File: config.mk
export PLATFORM = ihp-sg13g2
export DESIGN_NAME = mips_cpu_mem_master
export DESIGN_NICKNAME = d
export VERILOG_FILES = /design/src/rtl/mips_cpu_mem_master.sv
export SDC_FILE = /design/constraint.sdc
export NUM_CORES = 1
export LEC_CHECK = 0
export ABC_AREA = 0
export BUFFER_PORTS_ARGS = -buffer_cell sg13g2_buf_4
export CORE_MARGIN = 35
export CORE_UTILIZATION = 58
export DETAILED_ROUTE_END_ITERATION = 10
export PLACE_DENSITY = 0.95
export SLEW_MARGIN = 20
export SYNTH_ARGS = -nofsm -noshare
export SYNTH_HDL_FRONTEND = slang
export SYNTH_SLANG_ARGS = --single-unit
File: constraint.sdc
create_clock -name clk -period 3.1 [get_ports clk]
set_input_delay 0.31 -clock clk [delete_from_list [all_inputs] [get_ports clk]]
set_output_delay 0.31 -clock clk [all_outputs]
set_load 0.02 [all_outputs]
File: src/rtl/mips_cpu_mem_master.sv
// rtl/mips_cpu_mem_master.sv - Avalon-MM data master for single MIPS load/store requests
module mips_cpu_mem_master #(
  parameter int TIMEOUT_CYCLES = 1023
) (
  input  logic        clk,
  input  logic        rst_n,
  input  logic        req_valid,
  output logic        req_ready,
  input  logic        req_write,
  input  logic [1:0]  req_size,
  input  logic        req_signed,
  input  logic [31:0] req_addr,
  input  logic [31:0] req_wdata,
  output logic        resp_valid,
  output logic [31:0] resp_rdata,
  output logic        resp_error,
  output logic [31:0] address,
  output logic [3:0]  byteenable,
  output logic        read,
  output logic        write,
  output logic [31:0] writedata,
  input  logic        waitrequest,
  input  logic [31:0] readdata
);

  typedef enum logic [1:0] {IDLE, BUS, RESP} state_t;

  localparam logic [15:0] WAIT_LAST = 16'(TIMEOUT_CYCLES - 1);

  state_t      state, state_next;
  logic [1:0]  size_q;
  logic        signed_q;
  logic [1:0]  off_q;
  logic        write_q;
  logic [15:0] wait_cnt;

  logic        misaligned;
  logic [3:0]  be_req;
  logic [31:0] wdata_rep;
  logic [7:0]  lane_b;
  logic [15:0] lane_h;
  logic [31:0] load_data;
  logic        bus_timeout;

  always_comb begin
    misaligned = 1'b0;
    be_req     = 4'b1111;
    wdata_rep  = req_wdata;
    unique case (req_size)
      2'b00: begin
        be_req    = 4'b0001 << req_addr[1:0];
        wdata_rep = {4{req_wdata[7:0]}};
      end
      2'b01: begin
        be_req     = req_addr[1] ? 4'b1100 : 4'b0011;
        wdata_rep  = {2{req_wdata[15:0]}};
        misaligned = req_addr[0];
      end
      default: misaligned = |req_addr[1:0];
    endcase
  end

  // Lane extraction uses the offset/size captured at acceptance, not the live request.
  always_comb begin
    lane_b = readdata[7:0];
    unique case (off_q)
      2'd0: lane_b = readdata[7:0];
      2'd1: lane_b = readdata[15:8];
      2'd2: lane_b = readdata[23:16];
      default: lane_b = readdata[31:24];
    endcase
    lane_h = off_q[1] ? readdata[31:16] : readdata[15:0];
    unique case (size_q)
      2'b00:   load_data = {{24{signed_q & lane_b[7]}}, lane_b};
      2'b01:   load_data = {{16{signed_q & lane_h[15]}}, lane_h};
      default: load_data = readdata;
    endcase
  end

  assign bus_timeout = waitrequest && (wait_cnt >= WAIT_LAST);
  assign req_ready   = (state == IDLE);

  always_comb begin
    state_next = state;
    case (state)
      IDLE:    if (req_valid) state_next = misaligned ? RESP : BUS;
      BUS:     if (!waitrequest || bus_timeout) state_next = RESP;
      RESP:    state_next = IDLE;
      default: state_next = IDLE;
    endcase
  end

  always_ff @(posedge clk) begin
    if (!rst_n) begin
      state      <= IDLE;
      size_q     <= 2'b00;
      signed_q   <= 1'b0;
      off_q      <= 2'b00;
      write_q    <= 1'b0;
      wait_cnt   <= 16'd0;
      resp_valid <= 1'b0;
      resp_rdata <= 32'd0;
      resp_error <= 1'b0;
      address    <= 32'd0;
      byteenable <= 4'd0;
      read       <= 1'b0;
      write      <= 1'b0;
      writedata  <= 32'd0;
    end else begin
      state      <= state_next;
      resp_valid <= 1'b0;
      case (state)
        IDLE: if (req_valid) begin
          size_q   <= req_size;
          signed_q <= req_signed;
          off_q    <= req_addr[1:0];
          write_q  <= req_write;
          wait_cnt <= 16'd0;
          if (misaligned) begin
            resp_valid <= 1'b1;
            resp_error <= 1'b1;
            resp_rdata <= 32'd0;
          end else begin
            address    <= {req_addr[31:2], 2'b00};
            byteenable <= be_req;
            writedata  <= wdata_rep;
            read       <= !req_write;
            write      <= req_write;
          end
        end
        BUS: begin
          if (!waitrequest) begin
            read       <= 1'b0;
            write      <= 1'b0;
            resp_valid <= 1'b1;
            resp_error <= 1'b0;
            resp_rdata <= write_q ? 32'd0 : load_data;
          end else begin
            if (wait_cnt != 16'hFFFF) wait_cnt <= wait_cnt + 16'd1;
            if (bus_timeout) begin
              read       <= 1'b0;
              write      <= 1'b0;
              resp_valid <= 1'b1;
              resp_error <= 1'b1;
              resp_rdata <= 32'd0;
            end
          end
        end
        default: ;
      endcase
    end
  end

endmodule

## Word level (Yosys, flattened, before mapping)

Index checks and enable logic that the tools add are counted.

| storage, ports and cells | value |
|---|---|
| word-level logic and storage cells | 88 |
| bits in registers | 126 |
| output and inout bits | 105 |
| input port bits | 104 |

| cells by class | value |
|---|---|
| order comparisons | 1 |
| bitwise gates (word level) | 3 |
| equality and inequality tests | 13 |
| reductions and logical operators | 16 |
| multiplexer cells | 39 |
| shifts and indexed selects | 1 |
| add/sub/neg operators | 1 |

Operators with widths:

| kind | count |
|---|---|
| $pmux W32 S2 | 3 |
| $mux W32 | 5 |
| $mux W16 | 4 |
| $pmux W16 S2 | 1 |
| $pmux W8 S3 | 1 |
| $add A16 B1 Y16 const B | 1 |
| $ge A16 B10 Y1 const B | 1 |
| $ne A16 B16 Y1 const B | 1 |
| $mux W1 | 14 |
| $reduce_and A4 Y1 | 3 |
| $ne A2 B2 Y1 const B | 5 |
| $pmux W1 S2 | 5 |
| $eq A2 B1 Y1 const B | 4 |
| $logic_not A2 Y1 | 4 |
| $pmux W4 S2 | 1 |
| $mux W2 | 3 |
| $mux W4 | 1 |
| $pmux W2 S2 | 1 |
| $reduce_and A2 Y1 | 2 |
| $shl A1 B2 Y4 const A | 1 |
| $ne A3 B3 Y1 const B | 1 |
| $reduce_and A3 Y1 | 1 |
| $and A1 B1 Y1 | 2 |
| $eq A2 B2 Y1 const B | 1 |
| other kinds (7) | 8 |

## Logic depth before layout (Yosys ltp)

Gate-level depths: netlist of the first run.

| logic depth | value |
|---|---|
| word-level depth | 7 |
| mapped depth | 9 |

## Least setup slack after synthesis of the first run

No wires, ideal clock.

| timing | value |
|---|---|
| path kind | in2reg |
| start point | in req_size[0] |
| end point | reg address[21] |
| path slack | 1.900 ns |
| stages on the path | 7 |
| required time | 2.983 ns |
| arrival | 1.083 ns |
| cell sequence | buf_2 o21ai_1 nand4_1 buf_4 buf_2 mux2_1 and2_1 |

| between the ends | value |
|---|---|
| word-level cells in the longest chain between the ends | 4 |
| elaborated cells between the ends (all ways) | 5 |
| classes of those cells | 1 x eq/ne; 1 x mux; 1 x bitwise; 2 x reduce/logical |

Ends and longest elaborated chain:

| item | RTL line | source |
|---|---|---|
| from (decl) | 10 | `input logic [1:0] req_size,` |
| $eq A2 B1 Y1 or $logic_not A2 Y1 (tied branches) | 49 | `unique case (req_size)` |
| $pmux W1 S2 * | 49 |  |
| $not A1 Y1 (no line) * | -- |  |
| $reduce_and A3 Y1 (no line) * | -- |  |
| to (signal assigned) | 124 | `address <= {req_addr[31:2], 2'b00};` |
| to (decl) | 17 | `output logic [31:0] address,` |

Every way passes the cells marked *; elsewhere a longest branch is shown, timed or not.
A chain may end at the register's enable or synchronous reset.

## Final worst setup path of the first run

| timing | value |
|---|---|
| start point | reg state[1] |
| end point | reg writedata[15] |

| between the ends | value |
|---|---|
| word-level cells in the longest chain between the ends | 2 |

Ends and longest elaborated chain:

| item | RTL line | source |
|---|---|---|
| from (decl) | 30 | `state_t state, state_next;` |
| from (signal assigned) | 110 | `state <= state_next;` |
| $logic_not A2 Y1 | 112 | `case (state)` |
| $reduce_and A3 Y1 (no line) | -- |  |
| to (signal assigned) | 126 | `writedata <= wdata_rep;` |
| to (decl) | 21 | `output logic [31:0] writedata,` |

Every way passes these cells.

==> out/metrics.csv, run 1 <==
metric;value;unit
yosysSeqAreaShare;50.1;%
synth.cell_area;12300;sq um
netlist-cell-type-count;35;
route.vias.total;7003;
area_growth_syn_to_fin;42.4;%
worst-r2r-cell-count;9;
register_area;6170;sq um
fin_skew;0.00433;ns
antenna_cells_inserted;0;
initial_utilization;60.6;%
wirelength_per_cell;35.4;um
metal3RoutedLength;16100;um
clock_sink_count;126;
detail_route.vias_per_cell;6.34;
power.sequential.fraction;46.5;%
gpl.final_weighted_congestion;0.595;
first_global_vias;6809;
finalNonFillerCells;1104;
globalRouteTotalUtil;11.0;%
worst_path_cell_chain;nor2_2, buf_1, nand4_1, buf_1, buf_1, buf_1, a21oi_1, a21oi_1, nor2_1;
core;20300;sq um
hold_viol;0;
final_max_slew_viol_count;0;
floorplan.die_area;46600;sq um
vdd_drop_max;4600;uV
start_kind;flip-flop;
route.metal4.wl;3280;um
min_path_type;input port to flip-flop;
crit_type;flip-flop to flip-flop;
period_needed;1.94;ns
total_leakage_power;352;nW
switching_share;18.8;%
synth_largest_area_cell;sg13g2_dfrbpq_1;
numPlacedInstances;1053;
rsz0062_at_grt;false;
failed_checks;max-fanout violations;
layout-drive-gt1-share;24.0;%
crit_path_end_kind;flip-flop;
die_height;216;um
postCtsResizedCells;0;
port_buffers;206;
first_pass_grt_wire_length;55800;um
finalCoreUtilization;86.3;%
switching_power;0.941;mW
timing.fmax;515;MHz
area_of_the_multi_input_gates;5400;sq um
nFillCells;613;
grt_antenna_before_repair;0;
postCtsSetupBuffers;0;
comb_power_share;10.1;%
placementRows;37;
postSynthRegisterBits;126;
power.clock.fraction;43.4;%
cell_with_the_largest_stage_delay_on_the_worst_path;sg13g2_nand4_1;
cts_max_path_buffers;3;
cts-hold-fix-buffers;0;
well_tap_count;0;
worstPathMaxFanout;8;
crit_required;3.33;ns
detailedRoute.firstPassIterationCount;5;
clkTransAtPathRegs;0.03;ns
ant_nets;0;
pins_over_their_fanout_limit;1;
actual_transition_at_the_worst_max_transition_pin;0.358;ns
clk_latency;0.36;ns
worst_slew_margin_rel;85.7;%
yosysTopAreaCellShare;50.1;%
avg_synthesized_cell_area;17.0;sq um
grt_start_max_net_pins;17;
die-width;216;um
route.detailed.drc;0;
pin_count;209;
wirelength_metal2;19700;um
fin_setup_tns;0;ns
cts.root.buffer_cell;sg13g2_buf_8;
outcome;finished, violations left;
post_synth_most_frequent_cells;sg13g2_dfrbpq_1 (126), sg13g2_a21oi_1 (70), sg13g2_mux2_1 (59);
totalPowerFinal;4.99;mW
timing.hold.worst_path_depth;3;
power_per_cell_area;285;nW/um^2
finish.net_count;1208;
prevailing_post_synth_register_cell;sg13g2_dfrbpq_1;
maximum_cell_stage_delay_along_the_critical_path;0.30;ns
setup_viol;0;
finalCritPeriodShare;62.6;%
path_common_cell;sg13g2_buf_1;
cts_inserted_buffers;49;
yosysWarningCount;1;
post-synth-top-count-cell;sg13g2_dfrbpq_1;
drv.max_cap_violation_count;0;
place_hpwl;28400;um
ys_top_cells_by_area;sg13g2_dfrbpq_1 (50%), sg13g2_mux2_1 (8.7%), sg13g2_a21oi_1 (5.2%);
power_report.internal_total;4.05;mW
crit_arrival;2.17;ns
tritoncts;built;
netlist_instances;724;
drt_iter0_markers;668;
grt-ovfl-total;0;
cts-htree-levels;5;
routed_wirelength;39100;um
==> power by group through the flow <==
| stage | Sequential (mW) | Combinational (mW) | Clock, mW |
|---|---|---|---|
| detailed placement | 2.34 | 0.476 | 0 |
| global placement | 2.33 | 0.461 | 0 |
| finish | 2.32 | 0.506 | 2.17 |
| floorplan | 2.36 | 0.240 | 0 |
| CTS | 2.32 | 0.495 | 2.17 |
| global route | 2.32 | 0.540 | 2.25 |
==> final timing paths <==
| path | startpoint | end | slack (ns) |
|---|---|---|---|
| worst max-delay path | state[1]$_SDFFE_PN0P_ | writedata[15]$_SDFFE_PN0P_ | 1.16 |
| worst min-delay path | req_write | write_q$_SDFFE_PN0P_ | 0.15 |
| worst max register to register | state[1]$_SDFFE_PN0P_ | writedata[15]$_SDFFE_PN0P_ | 1.16 |
| worst min register to register | size_q[0]$_SDFFE_PN0P_ | size_q[0]$_SDFFE_PN0P_ | 0.30 |
==> stage by stage <==
step                hold slack [ns]  instance area, sq um  setup WS (ns)
finish                        0.148                 17600           1.16
global route                  0.134                 17600           1.06
CTS                           0.127                 17600           1.21
detailed placement            0.290                 16000           1.36
global placement              0.282                 16000           1.43
floorplan                     0.273                 13200           1.90
==> critical path: cells and delay by family (launching register included) <==
family | cells | cell delay, ns
buffers and inverters | 4 | 0.82
AND/OR/NAND/NOR | 3 | 0.56
flip-flops | 1 | 0.23
AO/OA/AOI/OAI | 2 | 0.20
==> cell type report <==
class                   count  share of cell area [%]
inverters                  18                   0.558
multi-input cells         513                    30.8
clock buffers              49                    8.57
clock inverters             2                  0.0620
tie cells                 128                    5.29
repair buffers            268                    19.6
flip-flops and latches    126                    35.2
==> cells in the final DEF, fill, tap and decap left out, drive strengths merged <==
master	n
buf	317
dfrbpq	126
tiehi	126
a21oi	72
mux2	59
nor2	54
nand2	53
a21o	49
and2	42
o21ai	37
nand3	28
nor3	28
nand2b	23
inv	20
nor2b	20
nand3b	11
nand4	8
a22oi	8
and4	6
a221oi	5
nor4	4
or2	2
tielo	2
or3	1
mux4	1
or4	1
and3	1
==> registers in the layout, indices dropped and copies added (netlist names), 2 cells and up <==
signal and cells:
byteenable 4, wait_cnt 16, address 30, state 2, off_q 2, writedata 32, resp_rdata 32, size_q 2
==> layer usage <==
layer	GRT usage [%]	vias to the layer above	share of wire, %
Metal1	-	3235	-
Metal2	28.3	3328	50
Metal3	15.7	438	41
Metal4	1.27	2	8.4
Metal5	0	-	0.10
==> cells by family (layout without fill, tap and decap cells) <==
| kind of cell | after synthesis | after routing | synth area share [%] |
|---|---|---|---|
| and+or+nand+nor | 282 | 282 | 20.4 |
| AOI/OAI and AO/OA | 171 | 171 | 14.5 |
| DFF | 126 | 126 | 50.1 |
| buffers and inverters | 83 | 337 | 5.98 |
| muxes | 60 | 60 | 9.00 |
| other | 2 | 128 | 0.118 |
Power figures use the tool's default switching activity.
==> run 2, diff against run 1 <==
--- a/config.mk
+++ b/config.mk
@@ -8,9 +8,9 @@
 export ABC_AREA = 0
 export BUFFER_PORTS_ARGS = -buffer_cell sg13g2_buf_4
 export CORE_MARGIN = 35
-export CORE_UTILIZATION = 58
+export CORE_UTILIZATION = 48
 export DETAILED_ROUTE_END_ITERATION = 10
-export PLACE_DENSITY = 0.95
+export PLACE_DENSITY = 0.89
 export SLEW_MARGIN = 20
 export SYNTH_ARGS = -nofsm -noshare
 export SYNTH_HDL_FRONTEND = slang
==> constraint.sdc (replaced) <==
create_clock -name clk -period 1.7 [get_ports clk]
set_input_delay 0.17 -clock clk [delete_from_list [all_inputs] [get_ports clk]]
set_output_delay 0.17 -clock clk [all_outputs]
set_load 0.02 [all_outputs]
==> run 2 against run 1 <==
Net effect: the flow still finishes with violations (max-fanout violations); largest cell class unchanged; sequential power grew 82%; first-iteration DRC count is 33% lower; clock power grew 80%; sequential share of layout area is 0.39 points lower; final area rose by 1.1%; non-clock buffer count up 13; routed wire length fell by 9.3%; hold slack lost 0.13 ns; flip-flop and latch count is the same.
==> out/metrics.csv, run 2 (synthesis gave the netlist of run 1 again) <==
metric;value;unit;change
most-common-layout-cells;sg13g2_buf_4 (211), sg13g2_dfrbpq_1 (126), sg13g2_tiehi (126), sg13g2_a21oi_1 (70), sg13g2_mux2_1 (59);;
layout-drive-gt1-share;24.9;%;+0.88 points
port_buffers;206;;unchanged
setup.worst_path.start;wait_cnt[11]$_SDFFE_PN0P_;;
timing.fmax;684;MHz;+33%
route.detailed.drc;0;;unchanged
worst_slew_margin_rel;85.7;%;about the same
grt_antenna_before_repair;0;;unchanged
comb_power_share;10.1;%;about the same
floorplan.die_area;53000;sq um;+14%
finalWorstSetupSlack;0.237;ns;-0.923 ns
postCtsResizedCells;0;;unchanged
cts_max_path_buffers;3;;unchanged
setup.reg_to_reg.worst_slack;0.24;ns;-0.92 ns
power.clock.fraction;43.2;%;-0.2 points
totalPowerFinal;9.06;mW;+81%
antenna_cells_inserted;0;;unchanged
place_hpwl;27100;um;-4.4%
die_height;230;um;+6.7%
grt-ovfl-total;0;;unchanged
crit_path_end_kind;flip-flop;;
tritoncts;built;;
route.metal4.wl;1260;um;-62%
min_path_type;input port to flip-flop;;
outcome;finished, violations left;;
reg2reg_to;resp_rdata[26]$_SDFFE_PN0P_;;
drv.max_cap_violation_count;0;;unchanged
core;24800;sq um;+22%
power_report.internal_total;7.41;mW;+83%
placementRows;41;;+11%
detailedRoute.firstPassIterationCount;4;;-1
start_kind;flip-flop;;
rr_startpoint;wait_cnt[11]$_SDFFE_PN0P_;;
area_growth_syn_to_fin;44.0;%;
most_common_cell_after_layout_fill_and_taps_aside;sg13g2_buf_4;;
clock_sink_count;126;;unchanged
wirelength_per_cell;31.7;um;-10%
power_per_cell_area;510;nW/um^2;+79%
cts-htree-levels;5;;unchanged
finalCritPeriodShare;86.1;%;+23 points
vdd_drop_max;9960;uV;+120%
die-width;230;um;+6.7%
period_needed;1.46;ns;-0.477 ns
ant_nets;0;;unchanged
grt_start_max_net_pins;17;;unchanged
first_pass_grt_wire_length;50800;um;-8.9%
rsz0062_at_grt;false;;
hold_viol;0;;unchanged
metal3RoutedLength;16200;um;+0.57%
globalRouteTotalUtil;8.75;%;-2.2 points
routed_wirelength;35400;um;-9.3%
switching_power;1.64;mW;+75%
initial_utilization;49.7;%;-11 points
final_max_slew_viol_count;0;;unchanged
worst-r2r-cell-count;7;;-2
post-place-ws;0.202;ns;-1.16 ns
layout.cell_area.non_filler;17800;sq um;+1.1%
route.vias.total;6490;;-7.3%
timing.hold.worst_path_depth;3;;unchanged
fin_skew;0.0171;ns;+0.0127 ns
top_registers;resp_rdata: 32 flops, writedata: 32 flops, address: 30 flops;;
fin_setup_tns;0;ns;unchanged
well_tap_count;0;;unchanged
dpl_cell_area;16200;sq um;+0.72%
clk_latency;0.37;ns;about the same
pin_count;209;;unchanged
crit_arrival;1.72;ns;-0.45 ns
detail_route.vias_per_cell;5.81;;-8.4%
drt_iter0_markers;445;;-33%
finalNonFillerCells;1117;;+1.2%
numPlacedInstances;1061;;+0.76%
gpl.final_weighted_congestion;0.610;;+2.5%
cts_inserted_buffers;49;;unchanged
failed_checks;max-fanout violations;;
wirelength_metal2;18000;um;-8.7%
actual_transition_at_the_worst_max_transition_pin;0.359;ns;+0.00128 ns
cts.root.buffer_cell;sg13g2_buf_8;;
finish.net_count;1221;;+1.1%
clkTransAtPathRegs;0.02;ns;about the same
crit_path_end;resp_rdata[26]$_SDFFE_PN0P_;;
total_leakage_power;610;nW;+73%
power.sequential.fraction;46.7;%;+0.2 points
first_global_vias;6614;;-2.9%
crit_type;flip-flop to flip-flop;;
pins_over_their_fanout_limit;1;;unchanged
routed.top_layer;Metal5;;
crit_required;1.95;ns;-1.38 ns
worstPathMaxFanout;8;;unchanged
switching_share;18.2;%;-0.69 points
setup_viol;0;;unchanged
[run 2: timing repair]
action	CTS	global route
setup buffers	0	1
hold endpoints to repair	3	1
hold buffers	3	1
endpoints found under the setup margin	0	43
[run 2: worst max-delay path, stage by stage (launching register included)]
cell             delay (ns)
sg13g2_dfrbpq_1        0.23
sg13g2_nor3_2          0.12
sg13g2_and4_1          0.20
sg13g2_a21oi_2         0.09
sg13g2_nor3_2          0.17
sg13g2_buf_1           0.20
sg13g2_buf_1           0.19
sg13g2_a21o_1          0.14
[run 2: power groups by stage]
stage | clock network [mW] | logic [mW] | registers [mW]
finish | 3.91 | 0.913 | 4.23
global route | 4.09 | 0.981 | 4.24
CTS | 3.94 | 0.897 | 4.23
detailed placement | 0 | 0.871 | 4.26
global placement | 0 | 0.858 | 4.25
floorplan | 0 | 0.438 | 4.30
[run 2: stage by stage]
step,util (%),hold slack (ns)
2_1_floorplan,-,0.273
3_3_place_gp,65.2,0.279
3_5_place_dp,65.2,0.290
4_1_cts,71.5,0.00130
5_1_grt,71.7,0.0116
6_report,71.7,0.0189
[run 2: layout make-up]
type                    instances  area (sq um)
clock inverters                 2          10.9
clock buffers                  49          1500
multi-input cells             513          5400
repair buffers                281          3640
tie cells                     128           929
inverters                      18          98.0
flip-flops and latches        126          6170
fillers                      1007          7020
[run 2: how the worst min path moves through the flow]
stage / startpoint / slack (ns) / endpoint
global placement: resp_error$_SDFFE_PN0P_ / 0.28 / resp_error$_SDFFE_PN0P_
CTS: req_valid / 0.001 / write_q$_SDFFE_PN0P_
global route: readdata[20] / 0.01 / resp_rdata[20]$_SDFFE_PN0P_
detailed placement: size_q[0]$_SDFFE_PN0P_ / 0.29 / size_q[0]$_SDFFE_PN0P_
finish: req_valid / 0.02 / write_q$_SDFFE_PN0P_
floorplan: wait_cnt[7]$_SDFFE_PN0P_ / 0.27 / wait_cnt[7]$_SDFFE_PN0P_
[run 2: metal layers]
layer	track usage (%)	up-vias
Metal5	0	-
Metal4	0.0905	8
Metal3	14.3	243
Metal2	21.3	2974
Metal1	-	3265
==> run 3, diff against run 2 <==
--- a/config.mk
+++ b/config.mk
@@ -10,7 +10,7 @@
 export CORE_MARGIN = 35
 export CORE_UTILIZATION = 48
 export DETAILED_ROUTE_END_ITERATION = 10
-export PLACE_DENSITY = 0.89
+export PLACE_DENSITY_LB_ADDON = 0.1
 export SLEW_MARGIN = 20
 export SYNTH_ARGS = -nofsm -noshare
 export SYNTH_HDL_FRONTEND = slang
==> run 3 against run 2 <==
Net effect: the flow still finishes with violations (max-fanout violations); critical endpoint is now resp_rdata[23]$_SDFFE_PN0P_; clock skew down 0.013 ns; critical path depth down 1; routed wire length is 9.8% lower; register-to-register slack about the same; sequential share of layout area grew 0.089 points; critical path type unchanged; fmax barely moved; die area unchanged; final cell count is the same; via count down 6.6%; hold slack improved by 0.0012 ns; highest routed layer unchanged; count of clock-buffer cells in the layout unchanged; non-clock buffer count stayed put.
==> out/metrics.csv, run 3 (synthesis gave the netlist of run 1 again) <==
metric;value;unit;change
cts_max_path_buffers;3;;unchanged
timing.fmax;684;MHz;about the same
hold_viol;0;;unchanged
placementRows;41;;unchanged
fin_skew;0.00449;ns;-0.0126 ns
setup_viol;0;;unchanged
ant_nets;0;;unchanged
finalCoreUtilization;71.5;%;-0.18 points
period_needed;1.46;ns;-0.000657 ns
failed_checks;max-fanout violations;;
crit_path_end_kind;flip-flop;;
cts_inserted_buffers;49;;unchanged
min_path_type;input port to flip-flop;;
first_pass_grt_wire_length;46900;um;-7.7%
cp_num_buf_inv;1;;-1
hold_path_startpoint;req_addr[1];;
post-place-ws;0.252;ns;+0.0502 ns
crit_type;flip-flop to flip-flop;;
globalRouteTotalUtil;8.05;%;-0.69 points
layout-drive-gt1-share;24.0;%;-0.90 points
actual_transition_at_the_worst_max_transition_pin;0.339;ns;-0.0204 ns
port_buffers;206;;unchanged
layout.cell_area.non_filler;17700;sq um;-0.26%
final_max_slew_viol_count;0;;unchanged
worst_slew_margin_rel;86.5;%;+0.81 points
outcome;finished, violations left;;
initial_utilization;49.7;%;unchanged
reg2reg_to;resp_rdata[23]$_SDFFE_PN0P_;;
metal3RoutedLength;14000;um;-13%
most_common_cell_after_layout_fill_and_taps_aside;sg13g2_buf_4;;
worstPathMaxFanout;8;;unchanged
rsz0062_at_grt;false;;
maximum_cell_stage_delay_along_the_critical_path;0.31;ns;+0.08 ns
well_tap_count;0;;unchanged
setup.reg_to_reg.worst_slack;0.24;ns;about the same
gpl.final_weighted_congestion;0.587;;-3.8%
start_kind;flip-flop;;
drv.max_cap_violation_count;0;;unchanged
fin_setup_tns;0;ns;unchanged
grt_start_max_net_pins;17;;unchanged
timing.hold.worst_path_depth;3;;unchanged
power_per_cell_area;508;nW/um^2;-0.44%
hold_slack;0.0201;ns;+0.00118 ns
route.vias.total;6060;;-6.6%
rr_startpoint;wait_cnt[11]$_SDFFE_PN0P_;;
clock_sink_count;126;;unchanged
min_to;off_q[1]$_SDFFE_PN0P_;;
cts.root.buffer_cell;sg13g2_buf_8;;
routed_wirelength;32000;um;-9.8%
route.metal4.wl;616;um;-51%
drt_iter0_markers;252;;-43%
core;24800;sq um;unchanged
finish.net_count;1221;;unchanged
cts-htree-levels;5;;unchanged
dpl_cell_area;16100;sq um;-0.29%
area_growth_syn_to_fin;43.7;%;
finalCritPeriodShare;86.0;%;about the same
route.detailed.drc;0;;unchanged
top_registers;resp_rdata: 32 flops, writedata: 32 flops, address: 30 flops;;
vdd_drop_max;19100;uV;+92%
cell_with_the_largest_stage_delay_on_the_worst_path;sg13g2_nor3_2;;
grt-ovfl-total;0;;unchanged
cell_family_contributing_the_most_delay_on_the_critical_path;simple AND/OR/NAND/NOR gates;;
total_leakage_power;583;nW;-4.3%
detailedRoute.firstPassIterationCount;4;;unchanged
worst-r2r-cell-count;6;;-1
grt_antenna_before_repair;0;;unchanged
detail_route.vias_per_cell;5.43;;-6.6%
finalWorstSetupSlack;0.238;ns;+0.000657 ns
nFillCells;1161;;+15%
most-common-layout-cells;sg13g2_buf_4 (207), sg13g2_dfrbpq_1 (126), sg13g2_tiehi (126), sg13g2_a21oi_1 (70), sg13g2_buf_1 (67);;
clk_latency;0.37;ns;about the same
place_hpwl;26500;um;-2.4%
die-width;230;um;unchanged
floorplan.die_area;53000;sq um;unchanged
clkTransAtPathRegs;0.02;ns;about the same
pin_count;209;;unchanged
first_global_vias;6498;;-1.8%
die_height;230;um;unchanged
crit_arrival;1.71;ns;about the same
postCtsResizedCells;0;;unchanged
path_common_cell;sg13g2_nor3_2;;
wirelength_metal2;17300;um;-3.5%
worst_path_cell_chain;nor3_2, and4_1, a21oi_2, nor3_2, buf_1, a21o_1;;
antenna_cells_inserted;0;;unchanged
crit_required;1.95;ns;about the same
pins_over_their_fanout_limit;1;;unchanged
wirelength_per_cell;28.6;um;-9.8%
tritoncts;built;;
-- run 3: changes by cell type in the layout (fill, tap and decap cells not counted) --
| cell | before | now |
|---|---|---|
| sg13g2_buf_1 | 58 | 67 |
| sg13g2_buf_2 | 7 | 2 |
| sg13g2_buf_4 | 211 | 207 |
| sg13g2_buf_8 | 34 | 33 |
| sg13g2_dlygate4sd3_1 | 4 | 5 |
-- run 3: through the flow --
stage               power (mW)  cells
finish                    8.99   1117
CTS                       9.04   1117
detailed placement        5.12   1061
global route              9.29   1117
global placement          5.11   1061
floorplan                 4.73    850
-- run 3: cell type report --
class / instances / area [sq um] / share of cell area [%]
clock buffers: 49 / 1500 / 8.50
clock inverters: 2 / 10.9 / 0.0615
inverters: 18 / 98.0 / 0.553
multi-input cells: 513 / 5400 / 30.5
flip-flops and latches: 126 / 6170 / 34.9
tie cells: 128 / 929 / 5.25
repair buffers: 281 / 3590 / 20.3
-- run 3: per-layer routing --
metal	track usage (%)	part of all wire, %
Metal2	20.0	54
Metal3	12.9	44
Metal4	0.0576	1.9
Metal5	0	0.047
-- run 3: timing repair --
action,CTS,global route
hold buffers,5,0
hold endpoints to repair,5,0
setup buffers,0,0
-- run 3: how the worst max path moves through the flow --
stage / from / endpoint / slack, ns / depth (start not counted)
4_1_cts: wait_cnt[11]$_SDFFE_PN0P_ / resp_rdata[23]$_SDFFE_PN0P_ / 0.24 / 6
3_5_place_dp: wait_cnt[11]$_SDFFE_PN0P_ / resp_rdata[23]$_SDFFE_PN0P_ / 0.25 / 6
3_3_place_gp: wait_cnt[11]$_SDFFE_PN0P_ / resp_rdata[25]$_SDFFE_PN0P_ / 0.34 / 6
2_1_floorplan: off_q[1]$_SDFFE_PN0P_ / resp_rdata[21]$_SDFFE_PN0P_ / 0.55 / 8
5_1_grt: wait_cnt[11]$_SDFFE_PN0P_ / resp_rdata[23]$_SDFFE_PN0P_ / 0.14 / 6
6_report: wait_cnt[11]$_SDFFE_PN0P_ / resp_rdata[23]$_SDFFE_PN0P_ / 0.24 / 6
-- run 3: power breakdown --
part           internal, mW  switching (mW)
combinational         0.440           0.432
clock                  2.79            1.11
sequential             4.18          0.0486
-- run 3: worst register-to-register path: stages, from the launching register on --
cell and delay [ns]:
sg13g2_dfrbpq_1 0.22, sg13g2_nor3_2 0.11, sg13g2_and4_1 0.21, sg13g2_a21oi_2 0.10
sg13g2_nor3_2 0.31, sg13g2_buf_1 0.24, sg13g2_a21o_1 0.15
